The PDK used here is ASAP7 with modified .lib files: the timing, capacitance and power values were changed, while the .lef, .gds and wire RC files are unchanged. All results below are for the modified .lib, and differ from what the original PDK gives.

--- config.mk ---
export PLATFORM = asap7
export DESIGN_NAME = clock_reset_seq
export DESIGN_NICKNAME = d
export VERILOG_FILES = /design/src/rtl/clock_reset_seq.sv
export SDC_FILE = /design/constraint.sdc
export NUM_CORES = 1
export LEC_CHECK = 0
export BUFFER_PORTS_ARGS = -buffer_cell BUFx2_ASAP7_75t_R
export CORE_ASPECT_RATIO = 0.8
export CORE_MARGIN = 1
export CORE_UTILIZATION = 40
export CORNER = TC
export CTS_CLUSTER_SIZE = 8
export DETAILED_ROUTE_END_ITERATION = 7
export PLACE_DENSITY = 0.62
export SYNTH_ARGS = -nofsm -noshare
export SYNTH_HDL_FRONTEND = slang
export SYNTH_SLANG_ARGS = --single-unit
export TC_NLDM_LIB_FILES = /design/modified/asap7sc7p5t_AO_RVT_TT_nldm_211120.lib /design/modified/asap7sc7p5t_INVBUF_RVT_TT_nldm_220122.lib /design/modified/asap7sc7p5t_OA_RVT_TT_nldm_211120.lib /design/modified/asap7sc7p5t_SIMPLE_RVT_TT_nldm_211120.lib /design/modified/asap7sc7p5t_SEQ_RVT_TT_nldm_220123.lib
--- constraint.sdc ---
# times in ps, capacitances in fF
create_clock -name clk -period 510 [get_ports clk]
set_input_delay 102 -clock clk [delete_from_list [all_inputs] [get_ports clk]]
set_output_delay 102 -clock clk [all_outputs]
set_load 5 [all_outputs]
--- src/rtl/clock_reset_seq.sv ---
// clock_reset_seq
//   Sequenced reset release and per-channel clock-enable dividers for
//   CH_NUM sub-domains. Everything runs on one clock. Every output is a
//   flop, or a flop through an inverter.
//
//   State | meaning
//   ------+----------------------------------------------------------
//   S_ASSERT  | all resets held, counting one stage of hold_q+1 cycles
//   S_RELEASE | one channel released at the end of each stage, in index order
//   S_RUN     | all channels released; waits for soft_rst_req or reset
//
// Ports
//   clk           system clock (rising edge)
//   reset         synchronous active-high reset
//   ck_en         global gate for the dividers only
//   soft_rst_req  restart the reset sequence on the next edge
//   stage_hold    stage length minus 1 (captured on entry to S_ASSERT)
//   div_ratio     per-channel divide ratio, channel i at [i*DIV_W +: DIV_W]
//   ch_en         per-channel divider enable
//   rst_out       per-channel reset, active-high
//   ce_out        per-channel one-cycle clock-enable pulse
//   seq_done      all channels released
//   busy          ~seq_done
module clock_reset_seq #(
  parameter int CH_NUM = 4,
  parameter int HOLD_W = 16,
  parameter int DIV_W  = 8
) (
  input  logic                     clk,
  input  logic                     reset,
  input  logic                     ck_en,
  input  logic                     soft_rst_req,
  input  logic [HOLD_W-1:0]        stage_hold,
  input  logic [CH_NUM*DIV_W-1:0]  div_ratio,
  input  logic [CH_NUM-1:0]        ch_en,
  output logic [CH_NUM-1:0]        rst_out,
  output logic [CH_NUM-1:0]        ce_out,
  output logic                     seq_done,
  output logic                     busy
);

  localparam int IDX_W = (CH_NUM > 1) ? $clog2(CH_NUM) : 1;
  localparam logic [IDX_W-1:0] IDX_LAST = IDX_W'(CH_NUM - 1);

  typedef enum logic [1:0] {
    S_ASSERT  = 2'd0,
    S_RELEASE = 2'd1,
    S_RUN     = 2'd2
  } state_t;

  state_t             state_q, state_d;
  logic [HOLD_W-1:0]  stage_cnt_q, stage_cnt_d;
  logic [HOLD_W-1:0]  hold_q, hold_d;
  logic [IDX_W-1:0]   idx_q, idx_d;
  logic [CH_NUM-1:0]  rst_q, rst_d;
  logic               done_q, done_d;

  logic [DIV_W-1:0]   div_cnt_q [CH_NUM];
  logic [DIV_W-1:0]   div_cnt_d [CH_NUM];
  logic [CH_NUM-1:0]  ce_q, ce_d;

  // Sequencer next state. soft_rst_req overrides whatever the current
  // state would have done on this edge.
  always_comb begin
    state_d     = state_q;
    stage_cnt_d = stage_cnt_q;
    hold_d      = hold_q;
    idx_d       = idx_q;
    rst_d       = rst_q;
    done_d      = done_q;

    if (soft_rst_req) begin
      state_d     = S_ASSERT;
      stage_cnt_d = '0;
      hold_d      = stage_hold;
      idx_d       = '0;
      rst_d       = '1;
      done_d      = 1'b0;
    end else begin
      case (state_q)
        S_ASSERT: begin
          rst_d = '1;
          if (stage_cnt_q == hold_q) begin
            stage_cnt_d = '0;
            idx_d       = '0;
            state_d     = S_RELEASE;
          end else begin
            stage_cnt_d = stage_cnt_q + 1'b1;
          end
        end
        S_RELEASE: begin
          if (stage_cnt_q == hold_q) begin
            for (int i = 0; i < CH_NUM; i++) begin
              if (idx_q == IDX_W'(i)) rst_d[i] = 1'b0;
            end
            stage_cnt_d = '0;
            idx_d       = idx_q + 1'b1;
            if (idx_q == IDX_LAST) begin
              done_d  = 1'b1;
              state_d = S_RUN;
            end
          end else begin
            stage_cnt_d = stage_cnt_q + 1'b1;
          end
        end
        S_RUN: begin
        end
        default: begin
          state_d = S_ASSERT;
        end
      endcase
    end
  end

  // Dividers. The >= compare makes a ratio lowered below the running
  // count fire on the next enabled edge instead of wrapping.
  always_comb begin
    for (int i = 0; i < CH_NUM; i++) begin
      div_cnt_d[i] = div_cnt_q[i];
      ce_d[i]      = 1'b0;
      if (soft_rst_req || rst_q[i] || !ch_en[i]) begin
        div_cnt_d[i] = '0;
      end else if (ck_en) begin
        if (div_cnt_q[i] >= div_ratio[i*DIV_W +: DIV_W]) begin
          ce_d[i]      = 1'b1;
          div_cnt_d[i] = '0;
        end else begin
          div_cnt_d[i] = div_cnt_q[i] + 1'b1;
        end
      end
    end
  end

  always_ff @(posedge clk) begin
    if (reset) begin
      state_q     <= S_ASSERT;
      stage_cnt_q <= '0;
      hold_q      <= stage_hold;
      idx_q       <= '0;
      rst_q       <= '1;
      done_q      <= 1'b0;
      ce_q        <= '0;
      for (int i = 0; i < CH_NUM; i++) div_cnt_q[i] <= '0;
    end else begin
      state_q     <= state_d;
      stage_cnt_q <= stage_cnt_d;
      hold_q      <= hold_d;
      idx_q       <= idx_d;
      rst_q       <= rst_d;
      done_q      <= done_d;
      ce_q        <= ce_d;
      for (int i = 0; i < CH_NUM; i++) div_cnt_q[i] <= div_cnt_d[i];
    end
  end

  assign rst_out  = rst_q;
  assign ce_out   = ce_q;
  assign seq_done = done_q;
  assign busy     = ~done_q;

endmodule

--- asap7_excerpts/config.mk ---
# From asap7/config.mk (excerpt)
# A value set with ?= is a default, which the design's own settings replace.
export DONT_USE_CELLS          = *x1p*_ASAP7* *xp*_ASAP7*
export DONT_USE_CELLS          += SDF* ICG*
export PLACE_DENSITY ?= 0.60
export MIN_ROUTING_LAYER       ?= M2
export MIN_CLK_ROUTING_LAYER   ?= M4
export MAX_ROUTING_LAYER       ?= M7
--- asap7_excerpts/tech.lef ---
# From asap7/lef/asap7_tech_1x_201209.lef (excerpt)
LAYER M1
  TYPE ROUTING ;
  DIRECTION VERTICAL ;
  PITCH 0.036 ;
  WIDTH 0.018 ;
END M1
LAYER M2
  TYPE ROUTING ;
  DIRECTION HORIZONTAL ;
  WIDTH 0.018 ;
  PITCH 0.045 0.036 ;
END M2
LAYER M3
  TYPE ROUTING ;
  DIRECTION VERTICAL ;
  PITCH 0.036 ;
  WIDTH 0.018 ;
END M3
LAYER M4
  TYPE ROUTING ;
  DIRECTION HORIZONTAL ;
  PITCH 0.048 ;
  WIDTH 0.024 ;
END M4
LAYER M5
  TYPE ROUTING ;
  DIRECTION VERTICAL ;
  PITCH 0.048 ;
  WIDTH 0.024 ;
END M5
LAYER M6
  TYPE ROUTING ;
  DIRECTION HORIZONTAL ;
  PITCH 0.064 ;
  WIDTH 0.032 ;
END M6
LAYER M7
  TYPE ROUTING ;
  DIRECTION VERTICAL ;
  PITCH 0.064 ;
  WIDTH 0.032 ;
  TYPE ROUTING ;
  DIRECTION VERTICAL ;
END M7
# From asap7/lef/asap7sc7p5t_28_R_1x_220121a.lef (excerpt)
SITE asap7sc7p5t
  CLASS CORE ;
  SIZE 0.054 BY 0.270 ;
END asap7sc7p5t
--- asap7_excerpts/setRC.tcl ---
# From asap7/setRC.tcl (excerpt)
# kohm/um and fF/um, for estimates until the routed wires are extracted.
set_layer_rc -layer M2 -resistance 4.62311E-02 -capacitance 1.84542E-01
set_layer_rc -layer M3 -resistance 3.63251E-02 -capacitance 1.53955E-01
set_layer_rc -layer M4 -resistance 2.03083E-02 -capacitance 1.89434E-01
set_layer_rc -layer M5 -resistance 1.93005E-02 -capacitance 1.71593E-01
set_layer_rc -layer M6 -resistance 1.18619E-02 -capacitance 1.76146E-01
set_layer_rc -layer M7 -resistance 1.25311E-02 -capacitance 1.47030E-01
set_wire_rc -signal -resistance 3.23151E-02 -capacitance 1.73323E-01
set_wire_rc -clock -resistance 5.13971E-02 -capacitance 1.44549E-01
--- asap7_excerpts/modified/cells.lib ---
/* Modified .lib (not the original ASAP7 values) */
/* An excerpt, not the whole library; the values are the modified ones that the flow read. Cells:
   for some kinds of gate, the type with the most instances after synthesis. It also covers part of
   the worst setup path after synthesis. Some of that path's arcs have their delay table, with only
   the index points near the path's slews and loads. Of an arc's conditions, only those that set its
   delay on the path are kept. The other tables are samples, cut to their first index points. All
   files have the units and conditions of the first. Everything else is left out. */
/* /design/modified/asap7sc7p5t_AO_RVT_TT_nldm_211120.lib (modified) */
library (asap7sc7p5t_AO_RVT_TT_nldm_211120) {
  delay_model : table_lookup;
  capacitive_load_unit (1,ff);
  leakage_power_unit : "1pW";
  time_unit : "1ps";
  voltage_unit : "1V";
  input_threshold_pct_fall : 50;
  input_threshold_pct_rise : 50;
  nom_voltage : 0.7;
  output_threshold_pct_fall : 50;
  output_threshold_pct_rise : 50;
  slew_lower_threshold_pct_fall : 10;
  slew_lower_threshold_pct_rise : 10;
  slew_upper_threshold_pct_fall : 90;
  slew_upper_threshold_pct_rise : 90;
  lu_table_template (delay_template_7x7_x1) {
    variable_1 : input_net_transition;
    variable_2 : total_output_net_capacitance;
  }
  cell (AO21x1_ASAP7_75t_R) {
    area : 0.08748;
    leakage_power () {
      value : 114.053;
    }
    pin (Y) {
      direction : output;
      function : "(A1 * A2) + (B)";
      timing () {
        related_pin : "A1";
        timing_sense : positive_unate;
        timing_type : combinational;
        cell_rise (delay_template_7x7_x1) {
          index_1 ("5, 10, 20");
          index_2 ("0.72, 1.44, 2.88");
          values ( \
            "10.7702, 12.8842, 16.7254", \
            "11.4859, 13.5988, 17.4365", \
            "12.8004, 14.9156, 18.7611" \
          );
        }
      }
    }
    pin (A1) {
      direction : input;
      capacitance : 0.45594;
    }
    pin (A2) {
      direction : input;
      capacitance : 0.467416;
    }
    pin (B) {
      direction : input;
      capacitance : 0.468004;
    }
  }
}
/* /design/modified/asap7sc7p5t_INVBUF_RVT_TT_nldm_220122.lib (modified) */
library (asap7sc7p5t_INVBUF_RVT_TT_nldm_211120) {
  lu_table_template (delay_template_7x7_x1) {
    variable_1 : input_net_transition;
    variable_2 : total_output_net_capacitance;
  }
  cell (BUFx2_ASAP7_75t_R) {
    area : 0.0729;
    leakage_power () {
      value : 150.069;
    }
    pin (Y) {
      direction : output;
      function : "A";
    }
    pin (A) {
      direction : input;
      capacitance : 0.560993;
    }
  }
  cell (BUFx3_ASAP7_75t_R) {
    area : 0.08748;
    pin (Y) {
      direction : output;
      function : "A";
      timing () {
        related_pin : "A";
        timing_sense : positive_unate;
        timing_type : combinational;
        cell_rise (delay_template_7x7_x1) {
          index_1 ("5, 10");
          index_2 ("5.76, 11.52");
          values ( \
            "23.5018, 31.929", \
            "25.3823, 33.8191" \
          );
        }
      }
    }
    pin (A) {
      direction : input;
      capacitance : 0.661069;
    }
  }
  cell (INVx1_ASAP7_75t_R) {
    area : 0.04374;
    leakage_power () {
      value : 33.7648;
    }
    pin (Y) {
      direction : output;
      function : "!A";
    }
    pin (A) {
      direction : input;
      capacitance : 0.582732;
    }
  }
  cell (INVx3_ASAP7_75t_R) {
    area : 0.0729;
    pin (Y) {
      direction : output;
      function : "!A";
      timing () {
        related_pin : "A";
        timing_sense : negative_unate;
        timing_type : combinational;
        cell_fall (delay_template_7x7_x1) {
          index_1 ("20, 40");
          index_2 ("2.88, 5.76");
          values ( \
            "10.8779, 14.8206", \
            "14.3769, 19.7902" \
          );
        }
      }
    }
    pin (A) {
      direction : input;
      capacitance : 1.66085;
    }
  }
}
/* /design/modified/asap7sc7p5t_OA_RVT_TT_nldm_211120.lib (modified) */
library (asap7sc7p5t_OA_RVT_TT_nldm_211120) {
  lu_table_template (delay_template_7x7_x1) {
    variable_1 : input_net_transition;
    variable_2 : total_output_net_capacitance;
  }
  power_lut_template (power_template_7x7_x1) {
    variable_1 : input_transition_time;
    variable_2 : total_output_net_capacitance;
  }
  cell (OAI21x1_ASAP7_75t_R) {
    area : 0.11664;
    leakage_power () {
      value : 92.4561;
    }
    pin (Y) {
      direction : output;
      function : "(!A1 * !A2) + (!B)";
      timing () {
        related_pin : "A1";
        timing_sense : negative_unate;
        timing_type : combinational;
        cell_rise (delay_template_7x7_x1) {
          index_1 ("5, 10, 20");
          index_2 ("0.72, 1.44");
          values ( \
            "6.71554, 8.56791", \
            "7.70159, 9.57255", \
            "9.74688, 11.7149" \
          );
        }
      }
      internal_power () {
        related_pin : "B";
        when : "(!A1 * A2)";
        rise_power (power_template_7x7_x1) {
          index_1 ("5, 10, 20");
          index_2 ("0.72, 1.44");
          values ( \
            "0.591628, 0.597982", \
            "0.574395, 0.585903", \
            "0.566906, 0.570269" \
          );
        }
      }
    }
    pin (A1) {
      direction : input;
      capacitance : 1.20139;
    }
    pin (A2) {
      direction : input;
      capacitance : 1.0287;
    }
    pin (B) {
      direction : input;
      capacitance : 1.35075;
    }
  }
}
/* /design/modified/asap7sc7p5t_SIMPLE_RVT_TT_nldm_211120.lib (modified) */
library (asap7sc7p5t_SIMPLE_RVT_TT_nldm_211120) {
  lu_table_template (delay_template_7x7_x1) {
    variable_1 : input_net_transition;
    variable_2 : total_output_net_capacitance;
  }
  power_lut_template (power_template_7x7_x1) {
    variable_1 : input_transition_time;
    variable_2 : total_output_net_capacitance;
  }
  cell (AND3x1_ASAP7_75t_R) {
    area : 0.08748;
    leakage_power () {
      value : 66.5016;
    }
    pin (Y) {
      direction : output;
      function : "(A * B * C)";
      timing () {
        related_pin : "A";
        timing_sense : positive_unate;
        timing_type : combinational;
        cell_rise (delay_template_7x7_x1) {
          index_1 ("5, 10, 20, 40");
          index_2 ("0.72, 1.44");
          values ( \
            "19.2748, 22.6033", \
            "20.4151, 23.7853", \
            "22.9373, 26.2105", \
            "27.2254, 30.597" \
          );
        }
      }
    }
    pin (A) {
      direction : input;
      capacitance : 0.648731;
    }
    pin (B) {
      direction : input;
      capacitance : 0.608317;
    }
    pin (C) {
      direction : input;
      capacitance : 0.607519;
    }
  }
  cell (MAJx2_ASAP7_75t_R) {
    area : 0.13122;
    leakage_power () {
      value : 230.07;
    }
    pin (Y) {
      direction : output;
      function : "(A * B) + (A * C) + (B * C)";
      timing () {
        related_pin : "A";
        timing_sense : positive_unate;
        timing_type : combinational;
        cell_rise (delay_template_7x7_x1) {
          index_1 ("5, 10, 20");
          index_2 ("1.44, 2.88");
          values ( \
            "25.0775, 29.5274", \
            "26.7845, 31.2256", \
            "30.5278, 34.9515" \
          );
        }
      }
    }
    pin (A) {
      direction : input;
      capacitance : 0.448213;
    }
    pin (B) {
      direction : input;
      capacitance : 0.845782;
    }
    pin (C) {
      direction : input;
      capacitance : 0.719257;
    }
  }
  cell (NAND2x1_ASAP7_75t_R) {
    area : 0.08748;
    leakage_power () {
      value : 118.606;
    }
    pin (Y) {
      direction : output;
      function : "(!A) + (!B)";
      timing () {
        related_pin : "A";
        timing_sense : negative_unate;
        timing_type : combinational;
        cell_rise (delay_template_7x7_x1) {
          index_1 ("5, 10");
          index_2 ("0.72, 1.44");
          values ( \
            "8.09414, 10.4062", \
            "9.43215, 11.8201" \
          );
        }
      }
    }
    pin (A) {
      direction : input;
      capacitance : 0.821852;
    }
    pin (B) {
      direction : input;
      capacitance : 0.821975;
    }
  }
  cell (NOR2x1_ASAP7_75t_R) {
    area : 0.08748;
    leakage_power () {
      value : 56.6233;
    }
    pin (Y) {
      direction : output;
      function : "(!A * !B)";
      timing () {
        related_pin : "A";
        timing_sense : negative_unate;
        timing_type : combinational;
        cell_rise (delay_template_7x7_x1) {
          index_1 ("5, 10");
          index_2 ("0.72, 1.44, 2.88");
          values ( \
            "6.83716, 8.90402, 12.9758", \
            "7.94484, 10.028, 14.1209" \
          );
        }
      }
    }
    pin (A) {
      direction : input;
      capacitance : 0.961306;
    }
    pin (B) {
      direction : input;
      capacitance : 0.976493;
    }
  }
  cell (OR3x1_ASAP7_75t_R) {
    area : 0.08748;
    leakage_power () {
      value : 112.617;
    }
    pin (Y) {
      direction : output;
      function : "(A) + (B) + (C)";
      timing () {
        related_pin : "A";
        timing_sense : positive_unate;
        timing_type : combinational;
        cell_fall (delay_template_7x7_x1) {
          index_1 ("10, 20");
          index_2 ("1.44, 2.88, 5.76, 11.52");
          values ( \
            "28.2546, 33.7611, 43.3417, 61.1184", \
            "30.9159, 36.4157, 46.0032, 63.811" \
          );
        }
      }
    }
    pin (A) {
      direction : input;
      capacitance : 0.479122;
    }
    pin (B) {
      direction : input;
      capacitance : 0.44798;
    }
    pin (C) {
      direction : input;
      capacitance : 0.448212;
    }
  }
  cell (XOR2x2_ASAP7_75t_R) {
    area : 0.16038;
    leakage_power () {
      value : 265.617;
    }
    pin (Y) {
      direction : output;
      function : "(A * !B) + (!A * B)";
      timing () {
        related_pin : "B";
        timing_sense : negative_unate;
        timing_type : combinational;
        when : "A";
        cell_rise (delay_template_7x7_x1) {
          index_1 ("20, 40");
          index_2 ("1.44, 2.88");
          values ( \
            "40.7586, 44.8519", \
            "47.105, 51.2693" \
          );
        }
      }
      internal_power () {
        related_pin : "B";
        when : "!A";
        rise_power (power_template_7x7_x1) {
          index_1 ("5, 10");
          index_2 ("1.44, 2.88, 5.76");
          values ( \
            "0.198059, 0.204253, 0.212171", \
            "0.195256, 0.201792, 0.20982" \
          );
        }
      }
    }
    pin (A) {
      direction : input;
      capacitance : 0.727461;
    }
    pin (B) {
      direction : input;
      capacitance : 0.767904;
    }
  }
}
/* /design/modified/asap7sc7p5t_SEQ_RVT_TT_nldm_220123.lib (modified) */
library (asap7sc7p5t_SEQ_RVT_TT_nldm_220123) {
  lu_table_template (delay_template_7x7) {
    variable_1 : input_net_transition;
    variable_2 : total_output_net_capacitance;
  }
  power_lut_template (passive_power_template_7x1) {
    variable_1 : input_transition_time;
  }
  cell (DFFHQNx1_ASAP7_75t_R) {
    area : 0.2916;
    leakage_power () {
      value : 222.845;
    }
    pin (QN) {
      direction : output;
      function : "IQN";
      timing () {
        related_pin : "CLK";
        timing_sense : non_unate;
        timing_type : rising_edge;
        cell_rise (delay_template_7x7) {
          index_1 ("5, 10");
          index_2 ("0.72, 1.44");
          values ( \
            "28.6002, 31.5727", \
            "29.6529, 32.6287" \
          );
        }
      }
    }
    pin (CLK) {
      direction : input;
      capacitance : 0.365547;
      internal_power () {
        when : "(!D * !QN)";
        fall_power (passive_power_template_7x1) {
          index_1 ("5, 10, 20");
          values ( \
            "0.745988, 0.741527, 0.733858" \
          );
        }
      }
    }
    pin (D) {
      direction : input;
      capacitance : 0.430293;
    }
    ff (IQN,IQNN) {
      clocked_on : "CLK";
      next_state : "!D";
    }
  }
}
The following results are with the modified .lib, not the original.
# Use of the excerpt's cells after synthesis
[synth_cell_usage]
columns = ["lib_cell", "n", "area_um2"]
rows = [
  ["DFFHQNx1", 77, 22.453],
  ["XOR2x2", 30, 4.811],
  ["OAI21x1", 30, 3.499],
  ["AND3x1", 24, 2.100],
  ["NOR2x1", 23, 2.012],
  ["OR3x1", 22, 1.925],
  ["NAND2x1", 21, 1.837],
  ["INVx1", 16, 0.700],
  ["AO21x1", 15, 1.312],
  ["BUFx2", 9, 0.656],
  ["MAJx2", 5, 0.656],
  ["BUFx3", 2, 0.175],
  ["INVx3", 1, 0.073],
  ["types not in the excerpt (23)", 128, 15.469],
  ["all cells", 403, 57.678],
]

# Slew, load and delay along the worst setup path after synthesis
# Ideal clock, no wire load.
[synth_launch]
kind = "input -> register"
input_arrival_ps = 102.0
[synth_arcs]
columns = ["lib_cell", "arc", "edges", "input_transition_ps", "fanout", "load_fF", "arc_delay_ps", "out_arrival_ps"]
rows = [
  ["BUFx3", "A->Y", "rise->rise", 0.0, 10, 8.08, 25.0, 127.0],
  ["INVx3", "A->Y", "rise->fall", 29.6, 7, 3.24, 13.1, 140.1],
  ["OR3x1", "A->Y", "fall->fall", 14.2, 5, 3.30, 36.3, 176.4],
  ["OR5x1", "E->Y", "fall->fall", 26.8, 4, 2.89, 57.1, 233.5],
  ["XOR2x2", "B->Y", "fall->rise", 29.4, 1, 0.65, 41.5, 275.0],
  ["AND3x1", "A->Y", "rise->rise", 10.3, 1, 0.43, 19.1, 294.1],
]
[synth_path_end]
t_arrival_ps = 294.1
required_ps = 498.2
setup_slack_ps = 204.1

The following results are with the modified .lib, not the original.
==> results.yml <==
run_status:
  status: "finished clean"
yosys:
  syn_nets: 459
  synth-seq-cells: 77
  postSynthAreaPerCell_um2: 0.143
  postSynth.asyncResetShare: 0
  synthDistinctLibCells: 36
  syn_area_um2: 57.7
  ys.warnings.count: 1
  netlist_instances: 403
  yosysSeqAreaShare: 0.389
  synth_top_flop_cell: "DFFHQNx1"
setup_path:
  cp_data_arrival_time_ps: 340
  critPathMaxFanout: 16
  required_ps: 566
  critPathCaptureType: "flop"
  crit_type: "input port to flop"
  critPathLaunchType: "input port"
pwr:
  vdd_drop_max_v: 0.00197
  power_leakage_nw: 52.1
  power_density_mw_per_mm2: 5720
clock_tree:
  clock-sinks: 77
  holdBufCountCts: 0
  clk_latency_ps: 66
  htreeDepth: 3
  cts-buffers-inserted: 9
  cts_resized: 0
  cts_tree: "done"
  cts_setup_buffers: 0
  clk_path_buf_depth: 2
  root_buffer: "BUFx4"
  clk_pin_slew_worst_paths_ps: 21
layout:
  drive_gt1_frac: 0.374
  finish.utilization: 0.462
  num_antenna_cells: 0
  area_delta_synth_final_pct: 13.0
  fin_nets: 523
  layout_common_cells: "77 x DFFHQNx1, 69 x BUFx2, 30 x XOR2x2, 30 x OAI21x1, 24 x AND3x1"
  final_common_cell: "DFFHQNx1"
  n_fill_cell: 695
global_route:
  grt_pass1_wl_mm: 1.62
  grt_pass1_vias: 3649
  overflow: 0
  grt_max_degree: 37
  grt.total_usage: 0.0620
timing:
  hold_viol: 0
  fmax_mhz: 3520
  fin_hold_ws_ps: 31.2
  period_needed_ps: 284
  period_share: 0.557
  slew_headroom: 0.477
  worstMarginPinSlew_ps: 167
  finalSetupViolations: 0
  fin_setup_tns_ps: 0
  final_max_slew_viol_count: 0
  rsz0062_at_grt: "false"
  skew_ps: 3.48
floorplan:
  dieArea_um2: 197
  core_area_um2: 141
  num_rows: 39
  die_h_um: 12.7
  die_w_um: 15.4
  initial_core_util: 0.409
  ios: 66
route:
  drcViolationCount: 0
  m2Wirelength_um: 453
  vias_per_cell: 6.94
  drt-initial-drc-count: 109
  antenna_left: 0
  dr_wl_m4_um: 79
  dr_wl_m3_um: 422
  drt_wl_total_um: 990
  num_vias: 3808
  dr.pass1.iters: 4
  wl_per_cell_um: 1.80
placement:
  gp_congestion: 0.552
  hpwl_um: 750
  io_buffer_count: 65
hold_path:
  hold_path_class: "flop to flop"
run:
  max_cap_viol_count: 0
## power breakdown
part / switching [W] / internal [W] / leakage, nW
Combinational: 0.0000121 / 0.0000206 / 33.7
Clock: 0.0000478 / 0.0000541 / 1.85
Sequential: 0.00000305 / 0.000235 / 16.5
Total: 0.0000630 / 0.000310 / 52.1
## final timing paths
check	cells after the start	start	to	slack (ps)
worst min register to register	1	hold_q[11]$_DFFE_PP_	hold_q[11]$_DFFE_PP_	31
worst max-delay path	6	ck_en	div_cnt_q[2][6]$_SDFFE_PP0P_	226
worst max register to register	5	stage_cnt_q[5]$_SDFFE_PP0P_	stage_cnt_q[13]$_SDFFE_PP0P_	267
worst min-delay path	1	hold_q[11]$_DFFE_PP_	hold_q[11]$_DFFE_PP_	31
## kinds of logic (layout without fill, tap and decap cells)
| logic type | count (synthesis) | after routing | share of synthesized area |
|---|---|---|---|
| fa+ha+maj | 5 | 5 | 0.0114 |
| xor+xnor | 46 | 46 | 0.129 |
| simple gates | 160 | 160 | 0.259 |
| buf+inv | 30 | 98 | 0.0313 |
| compound gates | 85 | 85 | 0.180 |
| flops | 77 | 77 | 0.389 |
## routing by layer
| metal | GRT usage | up-vias | part of all wire |
|---|---|---|---|
| M3 | 0.109 | 171 | 0.43 |
| M2 | 0.151 | 2025 | 0.46 |
| M4 | 0.0275 | 37 | 0.080 |
| M6 | 0 | 0 | 0 |
| M7 | 0 | - | 0 |
| M5 | 0.0189 | 0 | 0.034 |
| M1 | - | 1575 | - |
## state kept, by name (all words and copies together), names as in the netlist
register	cells
div_cnt_q	32
hold_q	16
stage_cnt_q	16
ce_out	4
rst_out	4
idx_q	2
state_q	2
seq_done	1
## synthesized netlist by cell type, drive strengths merged (2+ instances only)
cell type,number,area [µm²]
AND2,12,1.05
AND3,24,2.10
AND4,21,2.14
AND5,4,0.467
AO21,15,1.31
AO22,6,0.787
AO31,3,0.700
AOI21,4,0.467
AOI211,2,0.350
AOI22,2,0.292
BUF,12,0.977
DFFHQN,77,22.5
INV,18,0.831
MAJ,5,0.656
NAND2,21,1.84
NOR2,23,2.01
OA21,4,0.408
OA211,7,0.816
OA22,7,1.02
OAI21,30,3.50
OAI22,3,0.437
OR2,12,1.14
OR3,22,1.92
OR4,14,1.43
OR5,6,0.700
XNOR2,16,2.61
XOR2,30,4.81
## critical path, stage by stage
cell and delay, ps:
BUFx2 34, INVx3 33, OR3x1 46, OR5x1 59
XOR2x2 42, AND3x1 20
## per-stage QoR
| stage | cells | setup WS (ps) | total power [W] | cell area [µm²] |
|---|---|---|---|---|
| floorplan | 403 | 204 | 0.000270 | 57.7 |
| global placement | 534 | 163 | 0.000280 | 63.7 |
| detailed placement | 534 | 158 | 0.000280 | 63.7 |
| CTS | 549 | 228 | 0.000376 | 65.2 |
| global route | 549 | 223 | 0.000383 | 65.2 |
| finish | 549 | 226 | 0.000373 | 65.2 |
## area by class of cell
cell class | count | area, µm² | area share
multi-input combinational | 296 | 33.4 | 0.513
inverter | 18 | 0.831 | 0.0127
clock buffer | 14 | 1.41 | 0.0217
tap | 78 | 2.27 | 0.0349
timing repair buffer | 65 | 4.74 | 0.0727
clock inverter | 1 | 0.0583 | 0.000895
sequential | 77 | 22.5 | 0.344
Power figures use the tool's default switching activity.
